File: src/rtl/txuart_arbiter.sv
// Message-granular round-robin arbiter sharing one txuart among NCHAN sources.
// The owner keeps the UART until its last byte is accepted or it stalls too long.
module txuart_arbiter #(
    parameter int NCHAN     = 4,
    parameter int LGTIMEOUT = 10
) (
    input  logic                 i_clk,
    input  logic                 i_reset,
    input  logic [NCHAN-1:0]     i_stb,
    input  logic [8*NCHAN-1:0]   i_data,
    input  logic [NCHAN-1:0]     i_last,
    output logic [NCHAN-1:0]     o_busy,
    output logic [NCHAN-1:0]     o_grant,
    output logic                 o_abort,
    output logic                 o_tx_stb,
    output logic [7:0]           o_tx_data,
    input  logic                 i_tx_busy
);

    localparam int LGN = (NCHAN > 1) ? $clog2(NCHAN) : 1;

    typedef enum logic {
        S_IDLE,
        S_ACTIVE
    } state_t;

    state_t               r_state, w_next_state;
    logic [LGN-1:0]       r_owner, w_next_owner;
    logic [LGN-1:0]       r_last_owner, w_next_last;
    logic [LGTIMEOUT-1:0] r_stall, w_next_stall;
    logic                 r_abort, w_next_abort;
    logic                 w_pick_valid;
    logic [LGN-1:0]       w_pick;
    logic                 w_owner_stb;
    logic                 w_accept;

    assign w_owner_stb = i_stb[r_owner];
    assign o_abort     = r_abort;

    // Search starts one past the previous owner and wraps, so the previous owner is tried last.
    always_comb begin : pick_blk
        int unsigned idx;
        w_pick       = '0;
        w_pick_valid = 1'b0;
        idx          = 0;
        for (int unsigned i = 1; i <= NCHAN; i++) begin
            idx = 32'(r_last_owner) + i;
            if (idx >= unsigned'(NCHAN))
                idx = idx - unsigned'(NCHAN);
            if (!w_pick_valid && i_stb[idx[LGN-1:0]]) begin
                w_pick_valid = 1'b1;
                w_pick       = idx[LGN-1:0];
            end
        end
    end

    always_comb begin
        w_next_state = r_state;
        w_next_owner = r_owner;
        w_next_last  = r_last_owner;
        w_next_stall = r_stall;
        w_next_abort = 1'b0;
        w_accept     = 1'b0;
        o_busy       = '1;
        o_grant      = '0;
        o_tx_stb     = 1'b0;
        o_tx_data    = '0;
        case (r_state)
            S_IDLE: begin
                if (w_pick_valid) begin
                    w_next_state = S_ACTIVE;
                    w_next_owner = w_pick;
                    w_next_stall = '1;
                end
            end
            S_ACTIVE: begin
                o_grant[r_owner] = 1'b1;
                o_tx_stb         = w_owner_stb;
                o_tx_data        = i_data[{r_owner, 3'b000} +: 8];
                o_busy[r_owner]  = i_tx_busy;
                w_accept         = w_owner_stb && !i_tx_busy;
                if (w_accept) begin
                    w_next_stall = '1;
                    if (i_last[r_owner]) begin
                        w_next_state = S_IDLE;
                        w_next_last  = r_owner;
                    end
                end else if (!w_owner_stb) begin
                    // Only a silent owner counts down; waiting on the UART is not a stall.
                    if (r_stall == '0) begin
                        w_next_state = S_IDLE;
                        w_next_last  = r_owner;
                        w_next_abort = 1'b1;
                    end else begin
                        w_next_stall = r_stall - LGTIMEOUT'(1);
                    end
                end
            end
            default: w_next_state = S_IDLE;
        endcase
    end

    always_ff @(posedge i_clk or posedge i_reset) begin
        if (i_reset) begin
            r_state      <= S_IDLE;
            r_owner      <= '0;
            r_last_owner <= LGN'(NCHAN - 1);
            r_stall      <= '1;
            r_abort      <= 1'b0;
        end else begin
            r_state      <= w_next_state;
            r_owner      <= w_next_owner;
            r_last_owner <= w_next_last;
            r_stall      <= w_next_stall;
            r_abort      <= w_next_abort;
        end
    end

endmodule

File: config.mk
export PLATFORM = asap7
export DESIGN_NAME = txuart_arbiter
export DESIGN_NICKNAME = d
export VERILOG_FILES = /design/src/rtl/txuart_arbiter.sv
export SDC_FILE = /design/constraint.sdc
export NUM_CORES = 1
export LEC_CHECK = 0
export ABC_AREA = 1
export BUFFER_PORTS_ARGS = -buffer_cell BUFx2_ASAP7_75t_R
export CORE_ASPECT_RATIO = 0.9
export CORE_MARGIN = 1.2
export CORE_UTILIZATION = 40
export CORNER = TC
export CTS_CLUSTER_DIAMETER = 25
export DETAILED_ROUTE_END_ITERATION = 7
export PLACE_DENSITY_LB_ADDON = 0.1
export SLEW_MARGIN = 0
export SYNTH_ARGS = -nofsm -noshare
export SYNTH_HDL_FRONTEND = slang
export SYNTH_SLANG_ARGS = --single-unit
File: constraint.sdc
# times in ps, capacitances in fF
create_clock -name i_clk -period 645 [get_ports i_clk]
set_clock_uncertainty 20 [all_clocks]
set_input_delay 96.75 -clock i_clk [delete_from_list [all_inputs] [get_ports i_clk]]
set_output_delay 96.75 -clock i_clk [all_outputs]
set_load 1 [all_outputs]
==> impl_results.md, run 1 <==
- Result of the run: complete, no violations
- CP endpoint kind: primary output
- Maxcap violations: 0
- Synth top area share: 0.212
- Via count of the first global-routing pass: 1973
- Synthesized area divided by synthesized cell count: 0.127 sq um
- Floorplan Core Area: 69.3 sq um
- Top achievable clock speed: 2240 MHz
- Type of element launching the critical path: flop
- Top fanout value on the critical path: 12
- TritonCTS buffer count: 3
- Global Route Usage Sum: 0.0616
- Overall routed net length: 601 um
- Slew headroom: 0.440
- Wire length of the first global-routing pass: 956 um
- Antenna Violating Nets Remaining: 0
- Die width: 11.3 um
- Yosys warns: 1
- Layout overhead on the synthesized area: 20.2%
- Worst Path Arrival: 330 ps
- Pin count of the biggest net entering global routing: 17
- M4 layer wire length in the routed design: 72 um
- Number of buffer cells added on primary ports: 60
- Top cells by area in the synthesized netlist: DFFASRHQNx1_ASAP7_75t_R (21%), OAI21x1_ASAP7_75t_R (13%), NAND2x1_ASAP7_75t_R (11%)
- Final number of max-transition violations: 0
- Tightest hold margin: 43.0 ps
- Number of buffers added for setup after CTS: 0
- VDD IR-drop max: 0.00215 V
- Count of H-tree levels built during CTS: 1
- Initial Util: 0.413
- Clock latency on the worst-skew pair: 45 ps
- I/O Pins: 61
- CTS clock-pin slew for the worst setup and hold paths: 30 ps
- Average routed wire per standard cell: 1.69 um
- CTS tree: done
- Required @ worst endpoint: 528 ps
- CTS Sinks: 16
- Sum of internal, switching and leakage power: 0.391 mW
- Die H: 10.4 um
- Actual transition at the worst max-transition pin: 179 ps
- TritonRoute pass-1 iters: 2
- Number of failing setup endpoints in the final timing report: 0
- Quantity of gates resized following cts: 0
- Category of the most critical setup path: reg2out
- Final-stage net count: 341
- Pwr Density: 11400 nW/um^2
- Area leader, netlist: DFFASRHQNx1_ASAP7_75t_R
- Count of distinct cell types in the synthesized netlist: 28
- Cell count after synthesis: 226
- Final antenna diode count: 0
- Unrepaired setup endpoints after global routing: false
- Routed M2 length: 247 um
- CTS max path bufs: 2
- Final GP Congestion: 0.539
- HPWL after detailed placement: 495 um
- Total of fill cells in the finished design: 402
- Netlist Area Pre-Place: 28.6 sq um
- Worst hold-check path type: reg2reg
- Routed wl M3: 263 um
- Via-to-Cell Ratio: 5.99
- Post-CTS Hold Fix Bufs: 0
- Iteration-0 DRC count of the detailed router: 29
- Die Outline Area: 118 sq um
- Number of hold violations in the final report: 0
- Total grt overflow: 0
- Routed vias: 2126
- Reported leakage power: 23.2 nW
- Seq/Total Area, Yosys: 0.212
- Post-synthesis register bit count: 16
- Post-route setup TNS: 0 ps
- Number of non-filler instances in the completed layout: 355
- Fraction of final layout cells sized beyond drive strength 1: 0.384
- Clock tree root driver cell: BUFx2_ASAP7_75t_R
- DRC viols: 0
- Standard-cell row count: 29
- Portion of the clock cycle consumed by the worst path in the final layout: 0.693
- Placed cell count: 351
- Clock period minus final worst setup slack: 447 ps
==> layout make-up <==
cell class	count	area [sq um]	share of cell area
Multi-Input combinational cell	170	19.6	0.569
Sequential cell	16	6.07	0.176
Clock buffer	4	0.394	0.0114
Tap cell	58	1.69	0.0492
Tie cell	16	0.700	0.0203
Timing Repair Buffer	60	4.37	0.127
Inverter	31	1.59	0.0462
==> metrics by stage <==
step           utilization  area (sq um)  worst slack (ps)
4_1_cts              0.496          34.4               197
6_report             0.496          34.4               198
2_1_floorplan            -          29.3               333
3_5_place_dp         0.491          34.0               245
5_1_grt              0.496          34.4               183
3_3_place_gp         0.491          34.0               249
==> state kept, by name (all words and copies together), names as in the netlist <==
name / flops
o_abort: 1
r_last_owner: 2
r_owner: 2
r_stall: 10
r_state: 1
==> worst paths after layout <==
check | start | to | slack (ps) | cells past startpoint
setup / recovery | r_owner[0]$_DFFE_PP0P_ | o_tx_data[5] | 198 | 4
hold / removal | r_last_owner[1]$_DFFE_PP1P_ | r_last_owner[1]$_DFFE_PP1P_ | 43 | 1
setup reg to reg | r_last_owner[0]$_DFFE_PP1P_ | r_stall[9]$_DFFE_PP1P_ | 246 | 8
hold reg to reg | r_last_owner[1]$_DFFE_PP1P_ | r_last_owner[1]$_DFFE_PP1P_ | 43 | 1
max in group asynchronous | i_reset | r_last_owner[0]$_DFFE_PP1P_ | 458 | 2
min in group asynchronous | i_reset | o_abort$_DFF_PP0_ | 69 | 2
==> kinds of logic (layout without fill, tap and decap cells) <==
| family | after synthesis | in the layout | share of synthesized area |
|---|---|---|---|
| flops | 16 | 16 | 0.212 |
| simple gates | 86 | 86 | 0.326 |
| xor+xnor | 7 | 7 | 0.0392 |
| other cells | 1 | 16 | 0.00153 |
| compound gates | 77 | 77 | 0.319 |
| buf+inv | 39 | 95 | 0.102 |
==> layer usage <==
metal / up-vias / part of all wire / track usage
M1: 873 / - / -
M2: 1128 / 0.41 / 0.155
M3: 94 / 0.44 / 0.113
M4: 31 / 0.12 / 0.0246
M5: 0 / 0.030 / 0.00839
M6: 0 / 0 / 0
M7: - / 0 / 0
==> Yosys cell counts <==
cell	instances
AND2x2_ASAP7_75t_R	6
AND3x1_ASAP7_75t_R	3
AND4x1_ASAP7_75t_R	2
AO21x1_ASAP7_75t_R	3
AO22x1_ASAP7_75t_R	16
AOI211x1_ASAP7_75t_R	1
AOI21x1_ASAP7_75t_R	12
AOI22x1_ASAP7_75t_R	3
BUFx12f_ASAP7_75t_R	3
BUFx2_ASAP7_75t_R	1
BUFx3_ASAP7_75t_R	1
BUFx4_ASAP7_75t_R	1
BUFx6f_ASAP7_75t_R	2
DFFASRHQNx1_ASAP7_75t_R	16
INVx1_ASAP7_75t_R	26
INVx2_ASAP7_75t_R	1
INVx4_ASAP7_75t_R	2
INVx5_ASAP7_75t_R	1
INVx6_ASAP7_75t_R	1
NAND2x1_ASAP7_75t_R	35
NAND2x2_ASAP7_75t_R	15
NAND3x1_ASAP7_75t_R	6
NOR2x1_ASAP7_75t_R	11
NOR2x2_ASAP7_75t_R	8
OA21x2_ASAP7_75t_R	9
OAI21x1_ASAP7_75t_R	33
TIEHIx1_ASAP7_75t_R	1
XOR2x2_ASAP7_75t_R	7
==> cells in the final DEF, fill, tap and decap left out, drive strengths merged <==
cell type	netlist	routed
OAI21	33	33
AND2	6	6
AOI21	12	12
AO21	3	3
AOI211	1	1
DFFASRHQN	16	16
TIEHI	1	16
AND4	2	2
INV	31	31
AND3	3	3
NAND3	6	6
BUF	8	64
XOR2	7	7
OA21	9	9
NAND2	50	50
AOI22	3	3
NOR2	19	19
AO22	16	16
==> critical path: stages, from the launching register on <==
cell and delay, ps:
DFFASRHQNx1_ASAP7_75t_R 127, NOR2x1_ASAP7_75t_R 70, AO22x1_ASAP7_75t_R 41, OA21x2_ASAP7_75t_R 24
BUFx2_ASAP7_75t_R 20
==> power by group <==
group	total, mW	switching [mW]	internal, mW
logic	0.294	0.167	0.127
registers	0.0772	0.0258	0.0514
clock network	0.0197	0.00971	0.00998
(Power assumes the default switching activity.)
==> run 2, diff against run 1 <==
--- a/config.mk
+++ b/config.mk
@@ -5,7 +5,7 @@
 export SDC_FILE = /design/constraint.sdc
 export NUM_CORES = 1
 export LEC_CHECK = 0
-export ABC_AREA = 1
+export ABC_AREA = 0
 export BUFFER_PORTS_ARGS = -buffer_cell BUFx2_ASAP7_75t_R
 export CORE_ASPECT_RATIO = 0.9
 export CORE_MARGIN = 1.2
==> constraint.sdc (replaced) <==
# times in ps, capacitances in fF
create_clock -name i_clk -period 370 [get_ports i_clk]
set_clock_uncertainty 20 [all_clocks]
set_input_delay 55.5 -clock i_clk [delete_from_list [all_inputs] [get_ports i_clk]]
set_output_delay 55.5 -clock i_clk [all_outputs]
set_load 1 [all_outputs]
==> impl_results.md, run 2 <==
- Result of the run: complete, no violations
- Via-to-Cell Ratio: 6.43
- Yosys warns: 1
- Number of non-filler instances in the completed layout: 320
- Routed vias: 2057
- Floorplan Core Area: 56.1 sq um
- Cell breakdown of the critical path: BUFx6f > AND2x2 > AO21x1 > OR2x2 > OA211x2 > BUFx2
- Post-CTS Hold Fix Bufs: 0
- Required @ worst endpoint: 295 ps
- Portion of the clock cycle consumed by the worst path in the final layout: 0.953
- Slowest stage cell, crit path: DFFASRHQNx1_ASAP7_75t_R
- Die H: 9.65 um
- Slew headroom: 0.452
- Pwr Density: 13300 nW/um^2
- Post-layout util: 0.528
- Antenna Violating Nets Remaining: 0
- Netlist Area Pre-Place: 23.4 sq um
- CTS max path bufs: 2
- Cell count after synthesis: 196
- Top register by number of flip-flops: r_stall
- Clock latency on the worst-skew pair: 43 ps
- Post-route setup TNS: 0 ps
- M4 layer wire length in the routed design: 60 um
- Synth cell count leaders: INVx1_ASAP7_75t_R (24), AND2x2_ASAP7_75t_R (20), AO21x1_ASAP7_75t_R (20), DFFASRHQNx1_ASAP7_75t_R (16), OA211x2_ASAP7_75t_R (15)
- Count of H-tree levels built during CTS: 1
- Number of buffer cells added on primary ports: 60
- Synthesized area divided by synthesized cell count: 0.119 sq um
- Standard-cell row count: 26
- CTS Sinks: 16
- Category of the most critical setup path: reg2out
- Delay of the slowest cell on the worst path: 68 ps
- Unrepaired setup endpoints after global routing: false
- Crit path setup slack, layout: 17.3 ps
- Top achievable clock speed: 2830 MHz
- Die width: 10.5 um
- Routed M2 length: 209 um
- Switching power: 0.167 mW
- Sum of internal, switching and leakage power: 0.393 mW
- Final GP Congestion: 0.550
- VDD IR-drop max: 0.00271 V
- Most common cell after layout, fill and taps aside: BUFx2_ASAP7_75t_R
- Top cell family by delay on the critical path: flip-flops
- Synth top area share: 0.259
- Type of element launching the critical path: flop
- CTS clock-pin slew for the worst setup and hold paths: 27 ps
- Number of hold violations in the final report: 0
- Clock period minus final worst setup slack: 353 ps
- Top flop regs: r_stall (10), r_last_owner (2), r_owner (2)
- CTS tree: done
- Flip-flop count of the largest register, all copies and words added: 10
- Wire length of the first global-routing pass: 890 um
- Relative contribution of the clock network to total power: 0.059
- Seq/Total Area, Yosys: 0.259
- Reported leakage power: 22.8 nW
- Top flip-flop cell by instance count after synthesis: DFFASRHQNx1_ASAP7_75t_R
- Part of the total power dissipated in combinational logic: 0.725
- Actual transition at the worst max-transition pin: 175 ps
- Top fanout value on the critical path: 31
- Buffer and inverter count on the worst path: 2
- TritonCTS buffer count: 3
- Final-stage net count: 313
- Final number of max-transition violations: 0
- Average routed wire per standard cell: 1.73 um
- Via count of the first global-routing pass: 1951
- Global Route Usage Sum: 0.0686
- Routed wl M3: 245 um
- Overall routed net length: 553 um
- Pin count of the biggest net entering global routing: 32
- Post-synthesis register bit count: 16
- Sw Share: 0.424
- Worst Path Arrival: 277 ps
- Highest-count cells in the layout ignoring fill and taps: BUFx2_ASAP7_75t_R (63), INVx1_ASAP7_75t_R (24), AND2x2_ASAP7_75t_R (20), AO21x1_ASAP7_75t_R (20)
- Clock tree root driver cell: BUFx2_ASAP7_75t_R
- Number of buffers added for setup after CTS: 0
- Total grt overflow: 0
- Number of failing setup endpoints in the final timing report: 0
- Top layer used by detailed routing: M5
- Quantity of gates resized following cts: 0
- Initial Util: 0.417
- Final antenna diode count: 0
- CP endpoint kind: primary output
- Setup slack after placement: 33.7 ps
- HPWL after detailed placement: 440 um
- Top cells by area in the synthesized netlist: DFFASRHQNx1_ASAP7_75t_R (26%), AND2x2_ASAP7_75t_R (7.5%), AO21x1_ASAP7_75t_R (7.5%)
- Fraction of final layout cells sized beyond drive strength 1: 0.493
- DRC viols: 0
- TritonRoute pass-1 iters: 4
- Worst hold-check path type: in2async
- Seq pwr share: 0.216
- Async set-or-reset flop fraction in the synthesized netlist: 1.00
- Iteration-0 DRC count of the detailed router: 73
- Area leader, netlist: DFFASRHQNx1_ASAP7_75t_R
- Most common cell in the synthesized netlist: INVx1_ASAP7_75t_R
- Die Outline Area: 101 sq um
- Count of distinct cell types in the synthesized netlist: 33
- Layout overhead on the synthesized area: 26.6%
- Cell-internal power: 0.226 mW
- Placed cell count: 317
- Maxcap violations: 0
- I/O Pins: 61
run 2: changes by cell type in the layout (fill, tap and decap cells not counted), moves of 8 or more:
cell	change
NOR2x2_ASAP7_75t_R	-8
OR2x2_ASAP7_75t_R	+10
AO21x1_ASAP7_75t_R	+17
OA211x2_ASAP7_75t_R	+15
NAND2x2_ASAP7_75t_R	-14
OAI21x1_ASAP7_75t_R	-31
AO22x1_ASAP7_75t_R	-16
NAND2x1_ASAP7_75t_R	-25
AND2x2_ASAP7_75t_R	+14
BUFx3_ASAP7_75t_R	+8
run 2: cell type report:
| type | count | area (sq um) |
|---|---|---|
| fillers | 327 | 26.5 |
| multi-input cells | 139 | 14.8 |
| tie cells | 16 | 0.700 |
| clock buffers | 3 | 0.219 |
| repair buffers | 69 | 5.22 |
| inverters | 25 | 1.11 |
| well taps | 52 | 1.52 |
| flip-flops and latches | 16 | 6.07 |
run 2: logic make-up after synthesis:
logic type	count (synthesis)	share of synthesized area
compound gates	59	0.304
xor+xnor	1	0.00686
buf+inv	40	0.107
flops	16	0.259
other cells	1	0.00187
simple gates	79	0.321
run 2: power by group through the flow:
| stage | sequential, mW | combinational (mW) | clock, mW |
|---|---|---|---|
| finish | 0.0849 | 0.285 | 0.0233 |
| global route | 0.0867 | 0.301 | 0.0263 |
| CTS | 0.0853 | 0.287 | 0.0244 |
| detailed placement | 0.0870 | 0.287 | 0 |
| global placement | 0.0869 | 0.287 | 0 |
| floorplan | 0.0794 | 0.230 | 0 |
run 2: per-stage QoR:
step | instance area, sq um | hold slack, ps
2_1_floorplan | 24.0 | 50.0
3_3_place_gp | 29.4 | 53.6
3_5_place_dp | 29.4 | 54.9
4_1_cts | 29.6 | 28.9
5_1_grt | 29.6 | 27.9
6_report | 29.6 | 27.5
run 2: routing by layer:
layer  vias up  track usage
M4          44       0.0333
M1         823            -
M6           0            0
M5           0       0.0271
M2        1044        0.143
M7           -            0
M3         146        0.131
run 2: final timing paths:
kind                                        startpoint                      to  slack [ps]  depth (start not counted)
worst max-delay path            r_owner[0]$_DFFE_PP0P_            o_tx_data[6]          17                          6
worst min-delay path                           i_reset       r_state$_DFF_PP0_          27                          2
worst max register to register  r_owner[0]$_DFFE_PP0P_  r_stall[8]$_DFFE_PP1P_          28                          6
worst min register to register  r_stall[3]$_DFFE_PP1P_  r_stall[3]$_DFFE_PP1P_          54                          1
max in group asynchronous                      i_reset  r_stall[1]$_DFFE_PP1P_         224                          2
min in group i_clk                            i_stb[2]  r_owner[0]$_DFFE_PP0P_          40                          4
==> run 3, diff against run 2 <==
--- a/config.mk
+++ b/config.mk
@@ -13,7 +13,7 @@
 export CORNER = TC
 export CTS_CLUSTER_DIAMETER = 25
 export DETAILED_ROUTE_END_ITERATION = 7
-export PLACE_DENSITY_LB_ADDON = 0.1
+export PLACE_DENSITY = 0.8
 export SLEW_MARGIN = 0
 export SYNTH_ARGS = -nofsm -noshare
 export SYNTH_HDL_FRONTEND = slang
==> impl_results.md, run 3 (synthesis results as in run 2) <==
- Crit path setup slack, layout: 9.50 ps
- Final antenna diode count: 0
- Die H: 9.65 um
- I/O Pins: 61
- Floorplan Core Area: 56.1 sq um
- CTS max path bufs: 2
- Buffer and inverter count on the worst path: 2
- Iteration-0 DRC count of the detailed router: 50
- Routed M2 length: 189 um
- Setup slack after placement: 5.26 ps
- Clock latency on the worst-skew pair: 45 ps
- Via-to-Cell Ratio: 6.48
- Routed wl M3: 245 um
- Most common cell after layout, fill and taps aside: BUFx2_ASAP7_75t_R
- Type of element launching the critical path: flop
- Cell breakdown of the critical path: BUFx3 > AND2x2 > AO21x1 > OR2x2 > OA211x2 > BUFx2
- Reported leakage power: 23.5 nW
- Die Outline Area: 101 sq um
- Initial Util: 0.417
- TritonCTS buffer count: 3
- Number of non-filler instances in the completed layout: 325
- Category of the most critical setup path: reg2out
- Top achievable clock speed: 2770 MHz
- Fraction of final layout cells sized beyond drive strength 1: 0.502
- HPWL after detailed placement: 437 um
- Total grt overflow: 0
- Average routed wire per standard cell: 1.67 um
- Slowest stage cell, crit path: DFFASRHQNx1_ASAP7_75t_R
- Top flop regs: r_stall (10), r_last_owner (2), r_owner (2)
- Antenna Violating Nets Remaining: 0
- Die width: 10.5 um
- Origin of the critical flop-to-flop path: r_owner[0]$_DFFE_PP0P_
- Overall routed net length: 542 um
- Global Route Usage Sum: 0.0669
- Maxcap violations: 0
- Delay of the slowest cell on the worst path: 78 ps
- TritonRoute pass-1 iters: 4
- Pwr Density: 13400 nW/um^2
- CP endpoint kind: primary output
- Portion of the clock cycle consumed by the worst path in the final layout: 0.974
- Top cell family by delay on the critical path: flip-flops
- CTS tree: done
- Via count of the first global-routing pass: 1933
- Area of all placed cells without fillers: 30.1 sq um
- VDD IR-drop max: 0.00276 V
- Final number of max-transition violations: 0
- Total of fill cells in the finished design: 321
- Layout overhead on the synthesized area: 28.7%
- Result of the run: complete, no violations
- Flip-flop count of the largest register, all copies and words added: 10
- Routed vias: 2107
- Worst hold-check path type: in2async
- Final GP Congestion: 0.547
- Placed cell count: 319
- Number of buffer cells added on primary ports: 60
- CTS Sinks: 16
- DRC viols: 0
- Slew headroom: 0.449
- Clock tree root driver cell: BUFx2_ASAP7_75t_R
- Required @ worst endpoint: 295 ps
- Unrepaired setup endpoints after global routing: true
- Worst Path Arrival: 285 ps
- Wire length of the first global-routing pass: 890 um
- M4 layer wire length in the routed design: 50 um
- Standard-cell row count: 26
- Count of H-tree levels built during CTS: 1
- Timing startpoint of the critical path: r_owner[0]$_DFFE_PP0P_
- Actual transition at the worst max-transition pin: 176 ps
- Number of failing setup endpoints in the final timing report: 0
- CTS clock-pin slew for the worst setup and hold paths: 30 ps
- Top register by number of flip-flops: r_stall
- Post-route setup TNS: 0 ps
- Clock period minus final worst setup slack: 361 ps
- Final-stage net count: 317
- Tightest hold margin: 27.0 ps
- Highest-count cells in the layout ignoring fill and taps: BUFx2_ASAP7_75t_R (63), INVx1_ASAP7_75t_R (24), AND2x2_ASAP7_75t_R (20), AO21x1_ASAP7_75t_R (20)
- Pin count of the biggest net entering global routing: 21
- Top fanout value on the critical path: 13
- Standard cell area after detailed placement: 29.5 sq um
- Number of hold violations in the final report: 0
[run 3: cell types whose count changed in the layout (fill, tap and decap cells not counted)]
| cell | change |
|---|---|
| BUFx6f_ASAP7_75t_R | -1 |
| BUFx4f_ASAP7_75t_R | +1 |
| BUFx3_ASAP7_75t_R | +4 |
| BUFx8_ASAP7_75t_R | +1 |
[run 3: timing repair]
item	4_1_cts	5_1_grt
setup buffers	2	0
resized for setup	0	1
setup endpoints to repair	8	8
hold buffers	0	0
[run 3: power by group]
| part | switching [mW] | internal (mW) | leakage [nW] |
|---|---|---|---|
| combinational | 0.136 | 0.153 | 20.0 |
| clock | 0.0172 | 0.0174 | 0.443 |
| sequential | 0.0134 | 0.0667 | 3.12 |
[run 3: area by class of cell]
class / instances / area (sq um) / area share
Clock buffer: 4 / 0.394 / 0.0131
Inverter: 25 / 1.11 / 0.0368
Multi-Input combinational cell: 139 / 14.8 / 0.491
Sequential cell: 16 / 6.07 / 0.202
Tap cell: 52 / 1.52 / 0.0504
Tie cell: 16 / 0.700 / 0.0233
Timing Repair Buffer: 73 / 5.54 / 0.184
[run 3: path summary, 6_finish.rpt]
check	endpoint	slack, ps	cells past startpoint
max	o_tx_data[4]	9	6
max reg2reg	r_stall[7]$_DFFE_PP1P_	33	6
min reg2reg	r_stall[3]$_DFFE_PP1P_	55	1
min	r_owner[0]$_DFFE_PP0P_	27	2
min in group i_clk	r_owner[0]$_DFFE_PP0P_	35	4
max in group asynchronous	r_stall[9]$_DFFE_PP1P_	226	2
[run 3: stage by stage]
stage	power, mW	util
after floorplan	0.310	-
after global placement	0.365	0.526
after detailed placement	0.368	0.526
after CTS	0.406	0.536
after global routing	0.425	0.536
final	0.404	0.536
[run 3: routing by layer]
| metal | global-route usage | share of wire | up-vias |
|---|---|---|---|
| M4 | 0.0147 | 0.092 | 60 |
| M2 | 0.150 | 0.35 | 1067 |
| M7 | 0 | 0 | - |
| M3 | 0.120 | 0.45 | 148 |
| M6 | 0 | 0 | 0 |
| M5 | 0.0442 | 0.10 | 0 |
| M1 | - | - | 832 |
